**src/rtl/framebuffer_scanout_pkg.sv**
```systemverilog
// Shared types and default VGA timing for the frame buffer scanout block.
package framebuffer_scanout_pkg;

  // One RGB444 pixel as stored in the frame buffer (red in the top nibble).
  typedef struct packed {
    logic [3:0] r;
    logic [3:0] g;
    logic [3:0] b;
  } rgb444_t;

  // 640x480@60 timing, in pixel clocks and lines.
  localparam int VGA_H_VISIBLE = 640;
  localparam int VGA_H_FRONT   = 16;
  localparam int VGA_H_SYNC    = 96;
  localparam int VGA_H_BACK    = 48;
  localparam int VGA_V_VISIBLE = 480;
  localparam int VGA_V_FRONT   = 10;
  localparam int VGA_V_SYNC    = 2;
  localparam int VGA_V_BACK    = 33;

  localparam int VGA_H_TOTAL      = VGA_H_VISIBLE + VGA_H_FRONT + VGA_H_SYNC + VGA_H_BACK;
  localparam int VGA_V_TOTAL      = VGA_V_VISIBLE + VGA_V_FRONT + VGA_V_SYNC + VGA_V_BACK;
  localparam int VGA_H_SYNC_START = VGA_H_VISIBLE + VGA_H_FRONT;
  localparam int VGA_H_SYNC_END   = VGA_H_SYNC_START + VGA_H_SYNC;
  localparam int VGA_V_SYNC_START = VGA_V_VISIBLE + VGA_V_FRONT;
  localparam int VGA_V_SYNC_END   = VGA_V_SYNC_START + VGA_V_SYNC;

  // Draw handshake: waiting for the first vblank, running, one-cycle swap.
  typedef enum logic [1:0] {
    ST_INIT,
    ST_RUN,
    ST_SWAP
  } scanout_state_t;

endpackage

```
**src/rtl/framebuffer_scanout_vga_timing.sv**
```systemverilog
// Horizontal/vertical counters and the raw (unaligned) timing strobes.
module framebuffer_scanout_vga_timing
  import framebuffer_scanout_pkg::*;
#(
  parameter int H_VISIBLE = VGA_H_VISIBLE,
  parameter int H_FRONT   = VGA_H_FRONT,
  parameter int H_SYNC    = VGA_H_SYNC,
  parameter int H_BACK    = VGA_H_BACK,
  parameter int V_VISIBLE = VGA_V_VISIBLE,
  parameter int V_FRONT   = VGA_V_FRONT,
  parameter int V_SYNC    = VGA_V_SYNC,
  parameter int V_BACK    = VGA_V_BACK,
  parameter int HW        = $clog2(H_VISIBLE + H_FRONT + H_SYNC + H_BACK),
  parameter int VW        = $clog2(V_VISIBLE + V_FRONT + V_SYNC + V_BACK)
) (
  input  logic          clk,
  input  logic          rstn,
  output logic [HW-1:0] h_count,
  output logic [VW-1:0] v_count,
  output logic          line_end,
  output logic          frame_end,
  output logic          visible,
  output logic          hsync_raw,
  output logic          vsync_raw,
  output logic          vblank_start
);

  localparam int H_TOTAL      = H_VISIBLE + H_FRONT + H_SYNC + H_BACK;
  localparam int V_TOTAL      = V_VISIBLE + V_FRONT + V_SYNC + V_BACK;
  localparam int H_SYNC_START = H_VISIBLE + H_FRONT;
  localparam int H_SYNC_END   = H_SYNC_START + H_SYNC;
  localparam int V_SYNC_START = V_VISIBLE + V_FRONT;
  localparam int V_SYNC_END   = V_SYNC_START + V_SYNC;

  assign line_end  = (h_count == HW'(H_TOTAL - 1));
  assign frame_end = line_end && (v_count == VW'(V_TOTAL - 1));

  // Pixel and line counters; v advances on every h wrap.
  // NOTE: sequential state uses non-blocking assignments so every flop samples pre-edge values.
  always_ff @(posedge clk or negedge rstn) begin
    if (!rstn) begin
      h_count <= '0;
      v_count <= '0;
    end else if (line_end) begin
      h_count <= '0;
      v_count <= frame_end ? '0 : v_count + VW'(1);
    end else begin
      h_count <= h_count + HW'(1);
    end
  end

  // Strobes decoded straight from the registered counters (sync already active-low).
  assign visible      = (h_count < HW'(H_VISIBLE)) && (v_count < VW'(V_VISIBLE));
  assign hsync_raw    = !((h_count >= HW'(H_SYNC_START)) && (h_count < HW'(H_SYNC_END)));
  assign vsync_raw    = !((v_count >= VW'(V_SYNC_START)) && (v_count < VW'(V_SYNC_END)));
  assign vblank_start = (h_count == '0) && (v_count == VW'(V_VISIBLE));

endmodule

```
**src/rtl/framebuffer_scanout.sv**
```systemverilog
// Frame buffer reader: VGA timing, 4x4 upscaled readout of the front buffer,
// and the buffer-swap handshake with the drawing side.
module framebuffer_scanout
  import framebuffer_scanout_pkg::*;
#(
  parameter int BUFFER_WIDTH      = 160,
  parameter int BUFFER_HEIGHT     = 120,
  parameter int BUFFER_DATA_WIDTH = 12,
  parameter int BUFFER_ADDR_WIDTH = $clog2(BUFFER_WIDTH * BUFFER_HEIGHT),
  parameter int SCALE             = 4,
  parameter int H_VISIBLE         = VGA_H_VISIBLE,
  parameter int H_FRONT           = VGA_H_FRONT,
  parameter int H_SYNC            = VGA_H_SYNC,
  parameter int H_BACK            = VGA_H_BACK,
  parameter int V_VISIBLE         = VGA_V_VISIBLE,
  parameter int V_FRONT           = VGA_V_FRONT,
  parameter int V_SYNC            = VGA_V_SYNC,
  parameter int V_BACK            = VGA_V_BACK
) (
  input  logic                         clk,
  input  logic                         rstn,
  input  logic                         frame_done,
  output logic                         draw_start,
  output logic                         draw_ack,
  output logic                         buffer_select,
  output logic                         read_en,
  output logic                         read_buffer,
  output logic [BUFFER_ADDR_WIDTH-1:0] read_addr,
  input  logic [BUFFER_DATA_WIDTH-1:0] read_data,
  output logic                         vga_hsync,
  output logic                         vga_vsync,
  output logic [3:0]                   vga_r,
  output logic [3:0]                   vga_g,
  output logic [3:0]                   vga_b
);

  localparam int AW    = BUFFER_ADDR_WIDTH;
  localparam int SHIFT = $clog2(SCALE);
  localparam int HW    = $clog2(H_VISIBLE + H_FRONT + H_SYNC + H_BACK);
  localparam int VW    = $clog2(V_VISIBLE + V_FRONT + V_SYNC + V_BACK);

  logic [HW-1:0]  h_count;
  logic [VW-1:0]  v_count;
  logic           line_end;
  logic           frame_end;
  logic           visible;
  logic           hsync_raw;
  logic           vsync_raw;
  logic           vblank_start;

  framebuffer_scanout_vga_timing #(
    .H_VISIBLE (H_VISIBLE),
    .H_FRONT   (H_FRONT),
    .H_SYNC    (H_SYNC),
    .H_BACK    (H_BACK),
    .V_VISIBLE (V_VISIBLE),
    .V_FRONT   (V_FRONT),
    .V_SYNC    (V_SYNC),
    .V_BACK    (V_BACK),
    .HW        (HW),
    .VW        (VW)
  ) u_timing (
    .clk          (clk),
    .rstn         (rstn),
    .h_count      (h_count),
    .v_count      (v_count),
    .line_end     (line_end),
    .frame_end    (frame_end),
    .visible      (visible),
    .hsync_raw    (hsync_raw),
    .vsync_raw    (vsync_raw),
    .vblank_start (vblank_start)
  );

  // ---------------------------------------------------------------- stage 0
  logic [AW-1:0] line_base;

  // First address of the current source row; steps by one row every SCALE lines.
  always_ff @(posedge clk or negedge rstn) begin
    if (!rstn) begin
      line_base <= '0;
    end else if (frame_end) begin
      line_base <= '0;
    end else if (line_end && (v_count < VW'(V_VISIBLE)) &&
                 (v_count[SHIFT-1:0] == {SHIFT{1'b1}})) begin
      line_base <= line_base + AW'(BUFFER_WIDTH);
    end
  end

  // Counters sit at h=0,v=0 during reset, which decodes as visible; gate the
  // enable so no read is issued while reset is held.
  assign read_en   = visible && rstn;
  assign read_addr = visible ? (AW'(h_count >> SHIFT) + line_base) : '0;

  // ---------------------------------------------------------------- stage 1
  logic hsync_d1;
  logic vsync_d1;
  logic visible_d1;

  // Delay the strobes one cycle to line up with the registered BRAM data.
  always_ff @(posedge clk or negedge rstn) begin
    if (!rstn) begin
      hsync_d1   <= 1'b1;
      vsync_d1   <= 1'b1;
      visible_d1 <= 1'b0;
    end else begin
      hsync_d1   <= hsync_raw;
      vsync_d1   <= vsync_raw;
      visible_d1 <= visible;
    end
  end

  // ---------------------------------------------------------------- stage 2
  rgb444_t rgb_q;

  // Registered pins: colour is forced black outside the visible area.
  always_ff @(posedge clk or negedge rstn) begin
    if (!rstn) begin
      vga_hsync <= 1'b1;
      vga_vsync <= 1'b1;
      rgb_q     <= '0;
    end else begin
      vga_hsync <= hsync_d1;
      vga_vsync <= vsync_d1;
      rgb_q     <= visible_d1 ? rgb444_t'(read_data) : '0;
    end
  end

  assign vga_r = rgb_q.r;
  assign vga_g = rgb_q.g;
  assign vga_b = rgb_q.b;

  // ------------------------------------------------------------- handshake
  scanout_state_t state;
  scanout_state_t next_state;
  logic           swap_pending;

  // State register.
  always_ff @(posedge clk or negedge rstn) begin
    if (!rstn) state <= ST_INIT;
    else       state <= next_state;
  end

  // Next-state logic: swaps are only taken on the vblank_start cycle.
  // NOTE: always_comb assigns a default first so no path leaves a latch behind.
  always_comb begin
    next_state = state;
    unique case (state)
      ST_INIT: if (vblank_start) next_state = ST_RUN;
      ST_RUN:  if (vblank_start && (swap_pending || frame_done)) next_state = ST_SWAP;
      ST_SWAP: next_state = ST_RUN;
      default: next_state = ST_INIT;
    endcase
  end

  // Output decode: draw_start on the first vblank, draw_ack while swapping.
  always_comb begin
    draw_start = 1'b0;
    draw_ack   = 1'b0;
    unique case (state)
      ST_INIT: draw_start = vblank_start;
      ST_SWAP: draw_ack   = 1'b1;
      default: ;
    endcase
  end

  // Remembers a frame_done seen mid-frame until the next vblank swap.
  always_ff @(posedge clk or negedge rstn) begin
    if (!rstn)                           swap_pending <= 1'b0;
    else if (state == ST_SWAP)           swap_pending <= 1'b0;
    else if (state == ST_RUN && frame_done) swap_pending <= 1'b1;
  end

  // Flip the buffers as the FSM enters SWAP, so the change lands in vblank.
  always_ff @(posedge clk or negedge rstn) begin
    if (!rstn)                                         buffer_select <= 1'b0;
    else if (state == ST_RUN && next_state == ST_SWAP) buffer_select <= ~buffer_select;
  end

  assign read_buffer = ~buffer_select;

endmodule

```
**config.mk**
```make
export PLATFORM = ihp-sg13g2
export DESIGN_NAME = framebuffer_scanout
export DESIGN_NICKNAME = d
export VERILOG_FILES = /design/src/rtl/framebuffer_scanout_pkg.sv /design/src/rtl/framebuffer_scanout_vga_timing.sv /design/src/rtl/framebuffer_scanout.sv
export SDC_FILE = /design/constraint.sdc
export NUM_CORES = 1
export LEC_CHECK = 0
export ABC_AREA = 1
export BUFFER_PORTS_ARGS = -buffer_cell sg13g2_buf_2
export CAP_MARGIN = 20
export CORE_ASPECT_RATIO = 0.9
export CORE_UTILIZATION = 25
export CTS_CLUSTER_DIAMETER = 40
export CTS_CLUSTER_SIZE = 7
export DETAILED_ROUTE_END_ITERATION = 6
export PLACE_DENSITY = 0.52
export RECOVER_POWER = 50
export SLEW_MARGIN = 20
export SYNTH_ARGS = -nofsm -noshare
export SYNTH_HDL_FRONTEND = slang
export SYNTH_SLANG_ARGS = --single-unit
export TNS_END_PERCENT = 20
```
**constraint.sdc**
```tcl
create_clock -name clk -period 1.2 [get_ports clk]
set_clock_uncertainty 0.05 [all_clocks]
set_input_delay 0.24 -clock clk [delete_from_list [all_inputs] [get_ports clk]]
set_output_delay 0.24 -clock clk [all_outputs]
set_load 0.02 [all_outputs]
```
# Word-level counts from Yosys, hierarchy flattened
# Cells that the tools add are included.
# W data, S select, Z words.
dict set report classes {
  addsub 4
  magnitude_cmp 6
  n_eq_ne 7
  n_mux 13
  n_bitwise 1
  n_reduce_logical 18
}
# op count
set op_table {}
lappend op_table {{$mux W15} 3}
lappend op_table {{$add A10 B1 Y10 const B} 2}
lappend op_table {{$eq A10 B10 Y1 const B} 2}
lappend op_table {{$lt A10 B10 Y1 const B} 2}
lappend op_table {{$lt A10 B9 Y1 const B} 2}
lappend op_table {{$mux W10} 2}
lappend op_table {{$add A15 B8 Y15 const B} 1}
lappend op_table {{$add A8 B15 Y15} 1}
lappend op_table {{$mux W12} 1}
lappend op_table {{$logic_and A1 B1 Y1} 11}
lappend op_table {{$eq A10 B9 Y1 const B} 1}
lappend op_table {{$ge A10 B10 Y1 const B} 1}
lappend op_table {{$ge A10 B9 Y1 const B} 1}
lappend op_table {{$logic_not A10 Y1} 1}
lappend op_table {{$eq A2 B2 Y1 const B} 3}
lappend op_table {{$pmux W2 S3} 1}
lappend op_table {{$mux W1} 4}
lappend op_table {{$mux W2} 2}
lappend op_table {{$reduce_bool A2 Y1} 2}
lappend op_table {{$eq A2 B1 Y1 const B} 1}
lappend op_table {{$logic_not A1 Y1} 2}
lappend op_table {{$logic_not A2 Y1} 1}
lappend op_table {{$logic_or A1 B1 Y1} 1}
lappend op_table {{$not A1 Y1} 1}
dict set report totals {
  ff_bits 56
  inputBits 15
  out_inout_bits 34
  wordCells 63
}

# Logic depth before layout (Yosys ltp)
# Gate-level depths: netlist of the first run.
dict set report logic_depth {
  ltp_word 7
  depth_mapped 11
  ltp_nobuf 11
}

# Modules after synthesis
# From an unflattened synthesis of the first run, not the netlist that was laid out.
dict set report hier_totals {
  cells_unflattened 327
  area_unflattened_um2 4717.3
}
# mod n_inst cells_each area_per_inst_um2 seq_area_each_um2
set by_module_without_submodules {}
lappend by_module_without_submodules {framebuffer_scanout 1 189 2727.0 1518.7}
lappend by_module_without_submodules {framebuffer_scanout_vga_timing 1 138 1990.3 979.8}

# Least setup slack after synthesis of the first run
# No wires, ideal clock.
dict set report synth_timing {
  kind {register -> output}
  startpoint {register u_timing.v_count[6]}
  endpoint {output port read_addr[9]}
  arrival_time_ns 1.010
  required_ns 0.910
  path_slack_ns -0.100
  path_stages_with_launch 9
  path_buffers 1
  path_cell_list {dfrbpq_1 > inv_1 > nor3_1 > nand2_1 > nand2_1 > nor2_1 > inv_1 > buf_1 > nor3_1}
}
dict set report synth_between {
  elab_chain_cells 3
}
# item line_no
set synth_lines {}
lappend synth_lines {{from (decl)} framebuffer_scanout_vga_timing.sv:19} ;# output logic [VW-1:0] v_count,
lappend synth_lines {{from (signal assigned)} framebuffer_scanout_vga_timing.sv:46} ;# v_count <= frame_end ? '0 : v_count + VW'(1);
lappend synth_lines {{$lt A10 B9 Y1} framebuffer_scanout_vga_timing.sv:53} ;# assign visible = (h_count < HW'(H_VISIBLE)) && (v_count < VW'(V_VISIBLE));
lappend synth_lines {{$logic_and A1 B1 Y1} framebuffer_scanout_vga_timing.sv:53}
lappend synth_lines {{net u_timing.visible} framebuffer_scanout_vga_timing.sv:22} ;# output logic visible,
lappend synth_lines {{$mux W15} framebuffer_scanout.sv:93} ;# assign read_addr = visible ? (AW'(h_count >> SHIFT) + line_base) : '0;
lappend synth_lines {{to (decl)} framebuffer_scanout.sv:28} ;# output logic [BUFFER_ADDR_WIDTH-1:0] read_addr,
# The timed path passes the listed nets, and every way through them passes these cells.

# Worst setup path after layout of the first run
dict set report layout_timing {
  startpoint {register u_timing.h_count[8]}
  endpoint {output port read_addr[13]}
}
dict set report layout_between {
  elab_chain_cells 3
  word_cells_on_any_way 4
  classes_between {add/sub: 1; order compare: 1; mux: 1; reduce/logical: 1}
}
# item line_no
set layout_lines {}
lappend layout_lines {{from (decl)} framebuffer_scanout_vga_timing.sv:18} ;# output logic [HW-1:0] h_count,
lappend layout_lines {{from (signal assigned)} framebuffer_scanout_vga_timing.sv:48} ;# h_count <= h_count + HW'(1);
lappend layout_lines {{parallel branches: the longest is 2 deep, another holds $add A8 B15 Y15} n/a}
lappend layout_lines {{$mux W15 *} framebuffer_scanout.sv:93}
# Every way passes the cells marked *.

==> results of run 1 <==
## cell type report
cell class                      count  area [um^2]  area share
Sequential cell                    51         2500       0.386
Inverter                           53          314      0.0485
Clock buffer                        9          212      0.0328
Timing Repair Buffer              148         1270       0.196
Multi-Input combinational cell    228         2150       0.332
Clock inverter                      5         27.2     0.00420
## layer usage
layer | share of wire | wire length (um)
Metal3 | 0.49 | 4870
Metal5 | 0 | 0
Metal2 | 0.51 | 5040
Metal4 | 0.0049 | 49
## worst max-delay path by stage
stage	startpoint	endpoint	slack [ns]	cells after the start
after CTS	u_timing.h_count[8]	draw_start	-0.22	9
after global routing	line_base[6]	read_addr[13]	-0.30	9
after global placement	u_timing.h_count[8]	read_addr[8]	-0.06	9
final	u_timing.h_count[8]	read_addr[13]	-0.21	10
after floorplan	u_timing.h_count[8]	read_addr[12]	-0.02	10
after detailed placement	line_base[6]	read_addr[9]	-0.11	10
## where the power goes
| group | total (uW) | internal [uW] | switching (uW) |
|---|---|---|---|
| sequential | 2290 | 2280 | 3.36 |
| clock | 1010 | 565 | 445 |
| combinational | 85.4 | 33.1 | 52.3 |
## metrics by stage
step / power (uW) / utilization / hold slack [ns] / setup TNS (ns) / cells
after global routing: 3480 / 0.345 / 0.142 / -6.59 / 494
after CTS: 3420 / 0.342 / 0.143 / -3.15 / 494
after floorplan: 2330 / - / 0.134 / -0.0353 / 337
after global placement: 2400 / 0.323 / 0.135 / -0.849 / 476
final: 3380 / 0.345 / 0.144 / -2.82 / 494
after detailed placement: 2400 / 0.323 / 0.134 / -1.13 / 476
## cell usage in the layout (no fill, tap or decap), drive strengths merged
| cell type | synthesis | routed |
|---|---|---|
| nor2 | 35 | 35 |
| o21ai | 14 | 14 |
| buf | 5 | 157 |
| a21oi | 8 | 8 |
| inv | 53 | 58 |
| nand4 | 3 | 3 |
| nor4 | 5 | 5 |
| nor3 | 21 | 21 |
| nor2b | 11 | 11 |
| dfrbpq | 51 | 51 |
| a21o | 1 | 1 |
| nand3 | 22 | 22 |
| nand2 | 91 | 91 |
| xor2 | 2 | 2 |
| nand2b | 3 | 3 |
| xnor2 | 12 | 12 |
## worst reg2reg max path, stage by stage, from the launching register on
cell and delay, ns:
dfrbpq_1 0.20, nand2_1 0.16, nor3_2 0.17, nand2_2 0.09, nor2b_2 0.12, nand2_2 0.08
nor2_1 0.09, buf_1 0.09, xnor2_1 0.08
## sequential cells by signal, summed over array words and instances (netlist names)
register	cells
vga_r	4
u_timing.v_count	10
buffer_select	1
hsync_d1	1
visible_d1	1
vga_vsync	1
swap_pending	1
line_base	10
state	2
vga_g	4
u_timing.h_count	10
vsync_d1	1
vga_hsync	1
vga_b	4
## repair_timing
item	in CTS	in global routing
cloned	0	0
setup buffers	4	1
gates resized for setup	21	20
pin swaps	5	7
endpoints found under the setup margin	31	40
## cell families (layout without fill, tap and decap cells)
family,after synthesis,in the layout,share of synthesized area
xor+xnor,14,14,0.0420
buf+inv,58,215,0.0739
compound gates,23,23,0.0450
simple gates,191,191,0.323
flops,51,51,0.516
==> run metrics, run 1 <==
outcome=finished with violations; failing checks=setup timing; Mean Syn Cell Area=14.4 um^2; internal reg-to-reg setup slack=-0.05 ns; clock period minus worst slack=~1.4 ns; number of instances in the synthesized netlist=337; Synth top area share=0.516; overall global routing resource usage=0.0461; most common cell in the netlist=nand2_1; Crit. End Element=output pin; setup slack of the critical path after layout=-0.214 ns; Layout Cell Area excl Fill=6480 um^2; dominant cells by area after synthesis=dfrbpq_1, nand2_1, inv_1; Yosys warnings=1; timing-limited maximum frequency=707 MHz; Die Ht=roughly 170 um; VDD IR-drop max=6.02 mV; detailed-route vias per instance=approximately 5; vias post-DR=2505; placed inst area=6060 um^2; number of distinct library cell variants in the gate-level netlist after synthesis=25; DRC errors left=0; final worst path period share=1.18; number of optimization iterations in the first detailed-route pass=4; data arrival time of the worst path=roughly 1.1 ns; most frequent cells after synthesis=nand2_1, dfrbpq_1, inv_1; final-report hold violation count=0; number of design-rule violations left by the first detailed-router iteration=95; cell family with most CP delay=simple AND/OR/NAND/NOR gates; maximum single-stage delay on the critical path=approximately 0.20 ns; Area Overhead vs Synth=33.9%; final setup fails=31; fill cell total of the finished layout=1287; number of buffers created by CTS=9; primary flip-flop cell chosen by synthesis mapping=dfrbpq_1; library cell occupying the most area in the post-synthesis netlist=dfrbpq_1; worst hold path depth=0; nature of the critical path startpoint=flop; depth of the worst register-to-register path=8; buffer type at the clock tree root=buf_8; relative max-transition margin=0.907; initial core utilization=0.258; unrepaired setup endpoints after global routing=true; Post-Place Worst Slack=-0.115 ns; Final #Nets=approximately 500; total length of routed wires=9960 um; estimated wirelength of the detail-placed design=8010 um; worst hold path class=flop to flop; Synth Cell Area=about 4800 um^2; fraction of the yosys area taken by sequential cells=0.516; standard cell core area=roughly 19000 um^2; power per unit of standard cell area=roughly 520 nW/um^2; first-pass GRT wire length=approximately 16000 um; die footprint=just over 30000 um^2; GR Metal4 Demand/Resource=0; number of global-route vias before repair=between 2000 and 3000; Metal2 demand-to-capacity share in global routing=0.105; Static Leakage=0.788 uW; antenna diode count=0; fin. max-slew vios=0; Worst Tran Pin Value=0.233 ns; total of hold buffers inserted after clock tree synthesis=0; global placer's final weighted congestion=0.502; total of buffers placed on input and output ports=between 40 and 50; total global routing overflow=0; routed wire length per instance=approximately 20 um; flip-flop and latch count after synthesis=51; start point of the worst hold path=hsync_d1; clock tree from TritonCTS=built; inserted tap cell count=0; TritonCTS Sinks=51; largest net degree at the start of global routing=9; Crit Path Class=flop to output pin; total number of placement rows=34; Crit Reg-Reg Startpoint=u_timing.h_count[0]; Crit Reg-Reg Endpoint=u_timing.v_count[5]; Clock Pin Slew Worst Setup and Hold Paths=0.03 ns; CTS H-tree depth=3; Chip Width=182 um; Hold Crit Endpoint=vga_hsync; cell-by-cell trace of the critical path=inv_2, nand2b_1, nand2_2, nor2_2, nor2_2, nor3_2, nand2_2, buf_1, nor2b_1, buf_2; Critical Path Slowest Stage Cell=dfrbpq_2; ports placed on the boundary=49; maximum clock path buffer count=2; largest fanout on the critical path=4; number of buffers and inverters on the critical path=3; required time at the worst-slack endpoint=slightly above 0.9 ns; Metal3 demand-to-capacity share in global routing=0.0814; antenna violations before repair=0; proportion of layout cells with a drive suffix above 1=0.253; gr busiest metal=Metal2; Mapped Nets=~350; clock latency reported for the late side of the worst-skew pair=around 0.18 ns; max-fanout violation count=0; Routed Antenna Nets=0; max-cap violations=0
No activity file was read; power rests on OpenSTA's default activity.
==> run 2, diff against run 1 <==
RECOVER_POWER = not set   (was 50)
==> run 2 against run 1 <==
  * The run still ends with setup timing unresolved
  * Cell area rose by 0.56%
  * Sequential share of layout area fell by 0.22 points
  * Die area did not move
  * Sequential power barely moved
  * Cell count did not move
  * Setup slack got worse by 0.00087 ns
  * Clock power barely moved
  * Sequential cell count did not move
  * Via count rose by 0.12%
  * Largest cell class unchanged
  * Largest power group unchanged
==> run metrics, run 2 (synthesized netlist as in run 1, its figures left out) <==
Crit. End Element=output pin; total length of routed wires=9920 um (-0.41%); cell-by-cell trace of the critical path=nand2b_1, nand2_2, nor2_2, nor2_2, nor3_2, nand2_2, buf_1, nor2b_1, buf_2; clock latency reported for the late side of the worst-skew pair=0.18 ns (about the same); Worst Tran Pin Value=0.185 ns (-0.0486 ns); routed wire length per instance=20.1 um (-0.41%); maximum clock path buffer count=2 (unchanged); Switch Pwr=499 uW (-0.16%); Area Overhead vs Synth=34.6%; maximum single-stage delay on the critical path=0.19 ns (about the same); antenna violations before repair=0 (unchanged); fin. max-slew vios=0 (unchanged); total of buffers placed on input and output ports=48 (unchanged); detailed-route vias per instance=5.08 (+0.12%); proportion of power drawn by flip-flops and latches=0.675 (about the same); proportion of layout cells with a drive suffix above 1=0.267 (+0.0142); antenna diode count=0 (unchanged); Cell Int Power=2890 uW (+0.19%); Final #Nets=506 (unchanged); Static Leakage=0.786 uW (-0.16%); max-fanout violation count=0 (unchanged); final setup fails=20 (-35%); global placer's final weighted congestion=0.502 (unchanged); number of buffers created by CTS=9 (unchanged); ports placed on the boundary=49 (unchanged); TritonCTS Sinks=51 (unchanged); power per unit of standard cell area=520 nW/um^2 (-0.42%); nature of the critical path startpoint=flop; failing checks=setup timing; share of total power in combinational logic=0.027 (+0.002); net switching share of the total power=0.148 (-0.000446); Routed Antenna Nets=0 (unchanged); total number of placement rows=34 (unchanged); fill cell total of the finished layout=1284 (-0.23%); DRC errors left=0 (unchanged); overall global routing resource usage=0.0461 (unchanged); Clk pwr share=0.298 (about the same); setup slack of the critical path after layout=-0.215 ns (-0.000871 ns); Critical Path Slowest Stage Cell=dfrbpq_2; standard cell core area=18800 um^2 (unchanged); number of optimization iterations in the first detailed-route pass=4 (unchanged); data arrival time of the worst path=1.13 ns (about the same); clock tree from TritonCTS=built; final-report hold violation count=0 (unchanged); estimated wirelength of the detail-placed design=8010 um (unchanged); first-pass GRT wire length=16300 um (unchanged); required time at the worst-slack endpoint=0.91 ns (about the same); buffer type at the clock tree root=buf_8; vias post-DR=2508 (+0.12%); most common cell after layout, fill and taps aside=buf_1; die footprint=30300 um^2 (unchanged); Chip Width=182 um (unchanged); timing-limited maximum frequency=707 MHz (about the same); Clock Pin Slew Worst Setup and Hold Paths=0.03 ns (about the same); number of global-route vias before repair=2664 (unchanged); final worst path period share=1.18 (about the same); number of buffers and inverters on the critical path=2 (-1); largest registers=line_base (10), u_timing.h_count (10), u_timing.v_count (10); worst hold path class=flop to flop; top library cells by usage in the layout, fill and taps aside=buf_1, nand2_1, buf_2; total global routing overflow=0 (unchanged); inserted tap cell count=0 (unchanged); unrepaired setup endpoints after global routing=true; initial core utilization=0.258 (unchanged); VDD IR-drop max=6.01 mV (about the same); Setup TNS Final=-2.42 ns (+0.396 ns); Crit Path Class=flop to output pin; outcome=finished with violations; Die Ht=167 um (unchanged); Seq. cell area=2500 um^2 (unchanged); relative max-transition margin=0.926 (+0.0194); clock period minus worst slack=1.42 ns (+0.000871 ns); largest net degree at the start of global routing=9 (unchanged); Post-Place Worst Slack=-0.115 ns (unchanged); largest fanout on the critical path=4 (unchanged); cell family with most CP delay=simple AND/OR/NAND/NOR gates; Multi-input gate area=2150 um^2 (+0.17%); number of design-rule violations left by the first detailed-router iteration=91 (-4.2%); max-cap violations=0 (unchanged); CTS H-tree depth=3 (unchanged)
## run 2: power groups by stage
| stage | clock network (uW) | registers [uW] | logic (uW) |
|---|---|---|---|
| final | 1010 | 2290 | 91.0 |
| after global routing | 1100 | 2280 | 101 |
| after CTS | 1040 | 2290 | 93.9 |
| after detailed placement | 0 | 2310 | 93.6 |
| after global placement | 0 | 2310 | 93.1 |
| after floorplan | 0 | 2320 | 12.8 |
## run 2: layout make-up
| cell class | instances | share of cell area |
|---|---|---|
| multi-input cells | 228 | 0.331 |
| clock inverters | 5 | 0.00418 |
| clock buffers | 9 | 0.0326 |
| repair buffers | 148 | 0.200 |
| inverters | 53 | 0.0482 |
| flip-flops and latches | 51 | 0.384 |
## run 2: metal layers
| layer | vias to the layer above | global-route usage | routed length [um] |
|---|---|---|---|
| Metal1 | 1414 | - | - |
| Metal2 | 1078 | 0.105 | 5040 |
| Metal3 | 16 | 0.0814 | 4820 |
| Metal4 | 0 | 0 | 58 |
| Metal5 | - | 0 | 0 |
## run 2: path summary, 6_finish.rpt
| path | cells after the start | start | to | slack [ns] |
|---|---|---|---|---|
| hold reg to reg | 0 | hsync_d1 | vga_hsync | 0.14 |
| min in group asynchronous | 1 | rstn | u_timing.h_count[4] | 0.24 |
| max in group asynchronous | 3 | rstn | u_timing.h_count[9] | 0.51 |
| hold / removal | 0 | hsync_d1 | vga_hsync | 0.14 |
| setup reg to reg | 9 | u_timing.h_count[3] | u_timing.v_count[5] | -0.01 |
| setup / recovery | 9 | line_base[6] | read_addr[13] | -0.22 |
## run 2: worst reg2reg max path: stages, from the launching register on
cell and delay (ns):
dfrbpq_1 0.20, inv_2 0.06, buf_1 0.08, nor3_2 0.16
nand2_2 0.09, nor2b_2 0.12, nand2_2 0.08, nor2_1 0.09
buf_1 0.09, xnor2_1 0.08
## run 2: per-stage QoR
stage | instance area, um^2 | util | total power, uW | std cells | hold WS [ns]
after global routing | 6510 | 0.347 | 3490 | 494 | 0.142
final | 6510 | 0.347 | 3390 | 494 | 0.144
after floorplan | 4890 | - | 2330 | 337 | 0.134
after CTS | 6410 | 0.342 | 3420 | 494 | 0.143
after global placement | 6060 | 0.323 | 2400 | 476 | 0.135
after detailed placement | 6060 | 0.323 | 2400 | 476 | 0.134
## run 2: timing repair
item | 4_1_cts | 5_1_grt
setup endpoints to repair | 31 | 40
hold buffers | 0 | 0
pin swaps | 5 | 7
setup buffers | 4 | 1
gates resized for setup | 21 | 20
==> run 3, diff against run 2 <==
--- a/constraint.sdc
+++ b/constraint.sdc
@@ -4,2 +4,2 @@
 set_output_delay 0.24 -clock clk [all_outputs]
-set_load 0.02 [all_outputs]
+set_load 0.01 [all_outputs]
==> run 3 against run 2 <==
  * The run still ends with setup timing unresolved
  * Die area did not move
  * Core utilization rose by 0.16 points
  * Global-route usage barely moved
  * Power fell by 0.45%
  * Sequential power barely moved
  * Worst hold slack got worse by 0.00098 ns
  * Critical path depth did not move
  * Sequential share of layout area fell by 0.15 points
  * Clock power barely moved
  * Via count rose by 2.6%
  * Cell area rose by 0.47%
  * Critical path type unchanged
==> run metrics, run 3 (synthesized netlist as in run 1, its figures left out) <==
outcome=finished with violations; failing checks=setup timing; largest registers=line_base (10), u_timing.h_count (10), u_timing.v_count (10); top library cells by usage in the layout, fill and taps aside=buf_1, nand2_1, buf_2; overall global routing resource usage=0.0462 (about the same); cell-by-cell trace of the critical path=inv_2, buf_1, nand4_1, nor3_1, nand2_1, nor2_2, nand2_2, nor2_2, buf_2; first-pass GRT wire length=16300 um (-0.35%); Switch Pwr=488 uW (-2.2%); total of buffers placed on input and output ports=48 (unchanged); detailed-route vias per instance=5.11 (+0.60%); number of optimization iterations in the first detailed-route pass=6 (+2); Crit Reg-Reg Endpoint=u_timing.v_count[2]; nature of the critical path startpoint=flop; Routed Antenna Nets=0 (unchanged); Clk pwr share=0.298 (about the same); share of total power in combinational logic=0.024 (-0.003); proportion of layout cells with a drive suffix above 1=0.268 (+0.000651); maximum clock path buffer count=2 (unchanged); Area Overhead vs Synth=35.2%; clock latency reported for the late side of the worst-skew pair=0.18 ns (about the same); Clock Pin Slew Worst Setup and Hold Paths=0.03 ns (about the same); number of global-route vias before repair=2766 (+3.8%); Layout Cell Area excl Fill=6540 um^2 (+0.47%); Crit Reg-Reg Startpoint=u_timing.h_count[8]; global placer's final weighted congestion=0.487 (-3.1%); number of buffers and inverters on the critical path=3 (+1); relative max-transition margin=0.914 (-0.0123); fin. max-slew vios=0 (unchanged); final worst path period share=1.16 (-0.0191); vias post-DR=2574 (+2.6%); routed length on Metal2=5250 um (+4.1%); total global routing overflow=0 (unchanged); Crit Path Class=flop to output pin; internal reg-to-reg setup slack=0.04 ns (+0.05 ns); largest fanout on the critical path=3 (-1); Critical Path Slowest Stage Cell=dfrbpq_2; worst hold path depth=0 (unchanged); die footprint=30300 um^2 (unchanged); Static Leakage=0.785 uW (-0.10%); number of buffers created by CTS=9 (unchanged); unrepaired setup endpoints after global routing=true; most common cell type on the critical path=nor2_2; CTS H-tree depth=3 (unchanged); total length of routed wires=9970 um (+0.56%); data arrival time of the worst path=1.10 ns (-0.03 ns); Cell Int Power=2880 uW (-0.14%); number of design-rule violations left by the first detailed-router iteration=72 (-21%); power per unit of standard cell area=515 nW/um^2 (-0.92%); Pwr Total=3370 uW (-0.45%); inserted tap cell count=0 (unchanged); TritonCTS Sinks=51 (unchanged); depth of the worst register-to-register path=9 (unchanged); Crit. End Element=output pin; maximum single-stage delay on the critical path=0.19 ns (about the same); setup slack of the critical path after layout=-0.192 ns (+0.0230 ns); largest net degree at the start of global routing=9 (unchanged); Chip Width=182 um (unchanged); required time at the worst-slack endpoint=0.91 ns (about the same); timing-limited maximum frequency=718 MHz (+1.6%); routed wire length per instance=19.8 um (-1.4%); initial core utilization=0.258 (unchanged); proportion of power drawn by flip-flops and latches=0.678 (+0.003); start point of the worst hold path=vsync_d1; fill cell total of the finished layout=1287 (+0.23%); final-report hold violation count=0 (unchanged); Metal4 routed WL=136 um (+130%); DRC errors left=0 (unchanged); estimated wirelength of the detail-placed design=7640 um (-4.5%); antenna diode count=0 (unchanged); buffer type at the clock tree root=buf_8; placed inst area=6020 um^2 (-0.72%); antenna violations before repair=0 (unchanged); most common cell after layout, fill and taps aside=buf_1; final setup fails=17 (-15%); max-fanout violation count=0 (unchanged); net switching share of the total power=0.145 (-0.00265); Worst Tran Pin Value=0.215 ns (+0.0309 ns); ports placed on the boundary=49 (unchanged); cell family with most CP delay=simple AND/OR/NAND/NOR gates; total of hold buffers inserted after clock tree synthesis=0 (unchanged); worst hold path class=flop to flop; clock period minus worst slack=1.39 ns (-0.0230 ns); Detail Route Metal3 WL=4590 um (-4.8%); max-cap violations=0 (unchanged); clock tree from TritonCTS=built; Hold Crit Endpoint=vga_vsync; standard cell core area=18800 um^2 (unchanged); total number of placement rows=34 (unchanged); Die Ht=167 um (unchanged); VDD IR-drop max=11.3 mV (+89%); Final #Nets=516 (+2.0%)
[run 3: changes by cell type in the layout (fill, tap and decap cells not counted), moves of 2 or more]
cell,change
buf_8,-2
buf_4,-3
nand2_2,-4
nand2_1,+4
buf_2,+9
buf_1,+6
[run 3: worst max-delay path by stage]
stage,from,end,slack (ns),cells after the start
6_report,u_timing.h_count[8],draw_start,-0.19,9
5_1_grt,u_timing.h_count[8],read_addr[14],-0.32,11
4_1_cts,line_base[6],read_addr[14],-0.23,10
3_5_place_dp,u_timing.h_count[8],read_addr[14],-0.11,11
3_3_place_gp,u_timing.h_count[8],read_addr[14],-0.09,11
2_1_floorplan,u_timing.h_count[8],read_addr[14],-0.009,9
[run 3: final cells by class]
type	count	area (um^2)	share of cell area
clock buffers	9	212	0.0324
clock inverters	5	27.2	0.00416
inverters	53	316	0.0482
multi-input cells	228	2150	0.328
flip-flops and latches	51	2500	0.383
repair buffers	158	1340	0.205
[run 3: power by group through the flow]
stage | clock network, uW | logic (uW) | registers, uW
global route | 1100 | 88.9 | 2280
global placement | 0 | 81.4 | 2310
floorplan | 0 | 12.2 | 2310
finish | 1010 | 79.7 | 2290
detailed placement | 0 | 81.4 | 2310
CTS | 1030 | 82.1 | 2280
[run 3: worst reg2reg max path, delay by kind of cell, from the launching register on]
kind | cells | stage delay [ns]
buf+inv | 3 | 0.32
flops | 1 | 0.19
simple gates | 5 | 0.40
compound gates | 1 | 0.08
[run 3: routing by layer]
metal / vias to the layer above / share of wire / GRT usage
Metal2: 1117 / 0.53 / 0.108
Metal3: 33 / 0.46 / 0.0788
Metal5: - / 0 / 0
Metal1: 1424 / - / -
Metal4: 0 / 0.014 / 0.00104
[run 3: repair_timing]
action / in CTS / in global routing
resized for setup: 20 / 30
setup buffers: 10 / 1
pin swaps: 8 / 8
setup endpoints to repair: 18 / 41
[run 3: metrics by stage]
step | utilization | hold WS, ns | setup WS, ns | TNS [ns] | cells
2_1_floorplan | - | 0.134 | -0.00918 | -0.00918 | 337
6_report | 0.349 | 0.143 | -0.192 | -2.62 | 504
5_1_grt | 0.349 | 0.136 | -0.315 | -5.39 | 504
3_3_place_gp | 0.321 | 0.136 | -0.0917 | -0.945 | 479
3_5_place_dp | 0.321 | 0.134 | -0.111 | -1.03 | 479
4_1_cts | 0.341 | 0.143 | -0.232 | -2.83 | 503
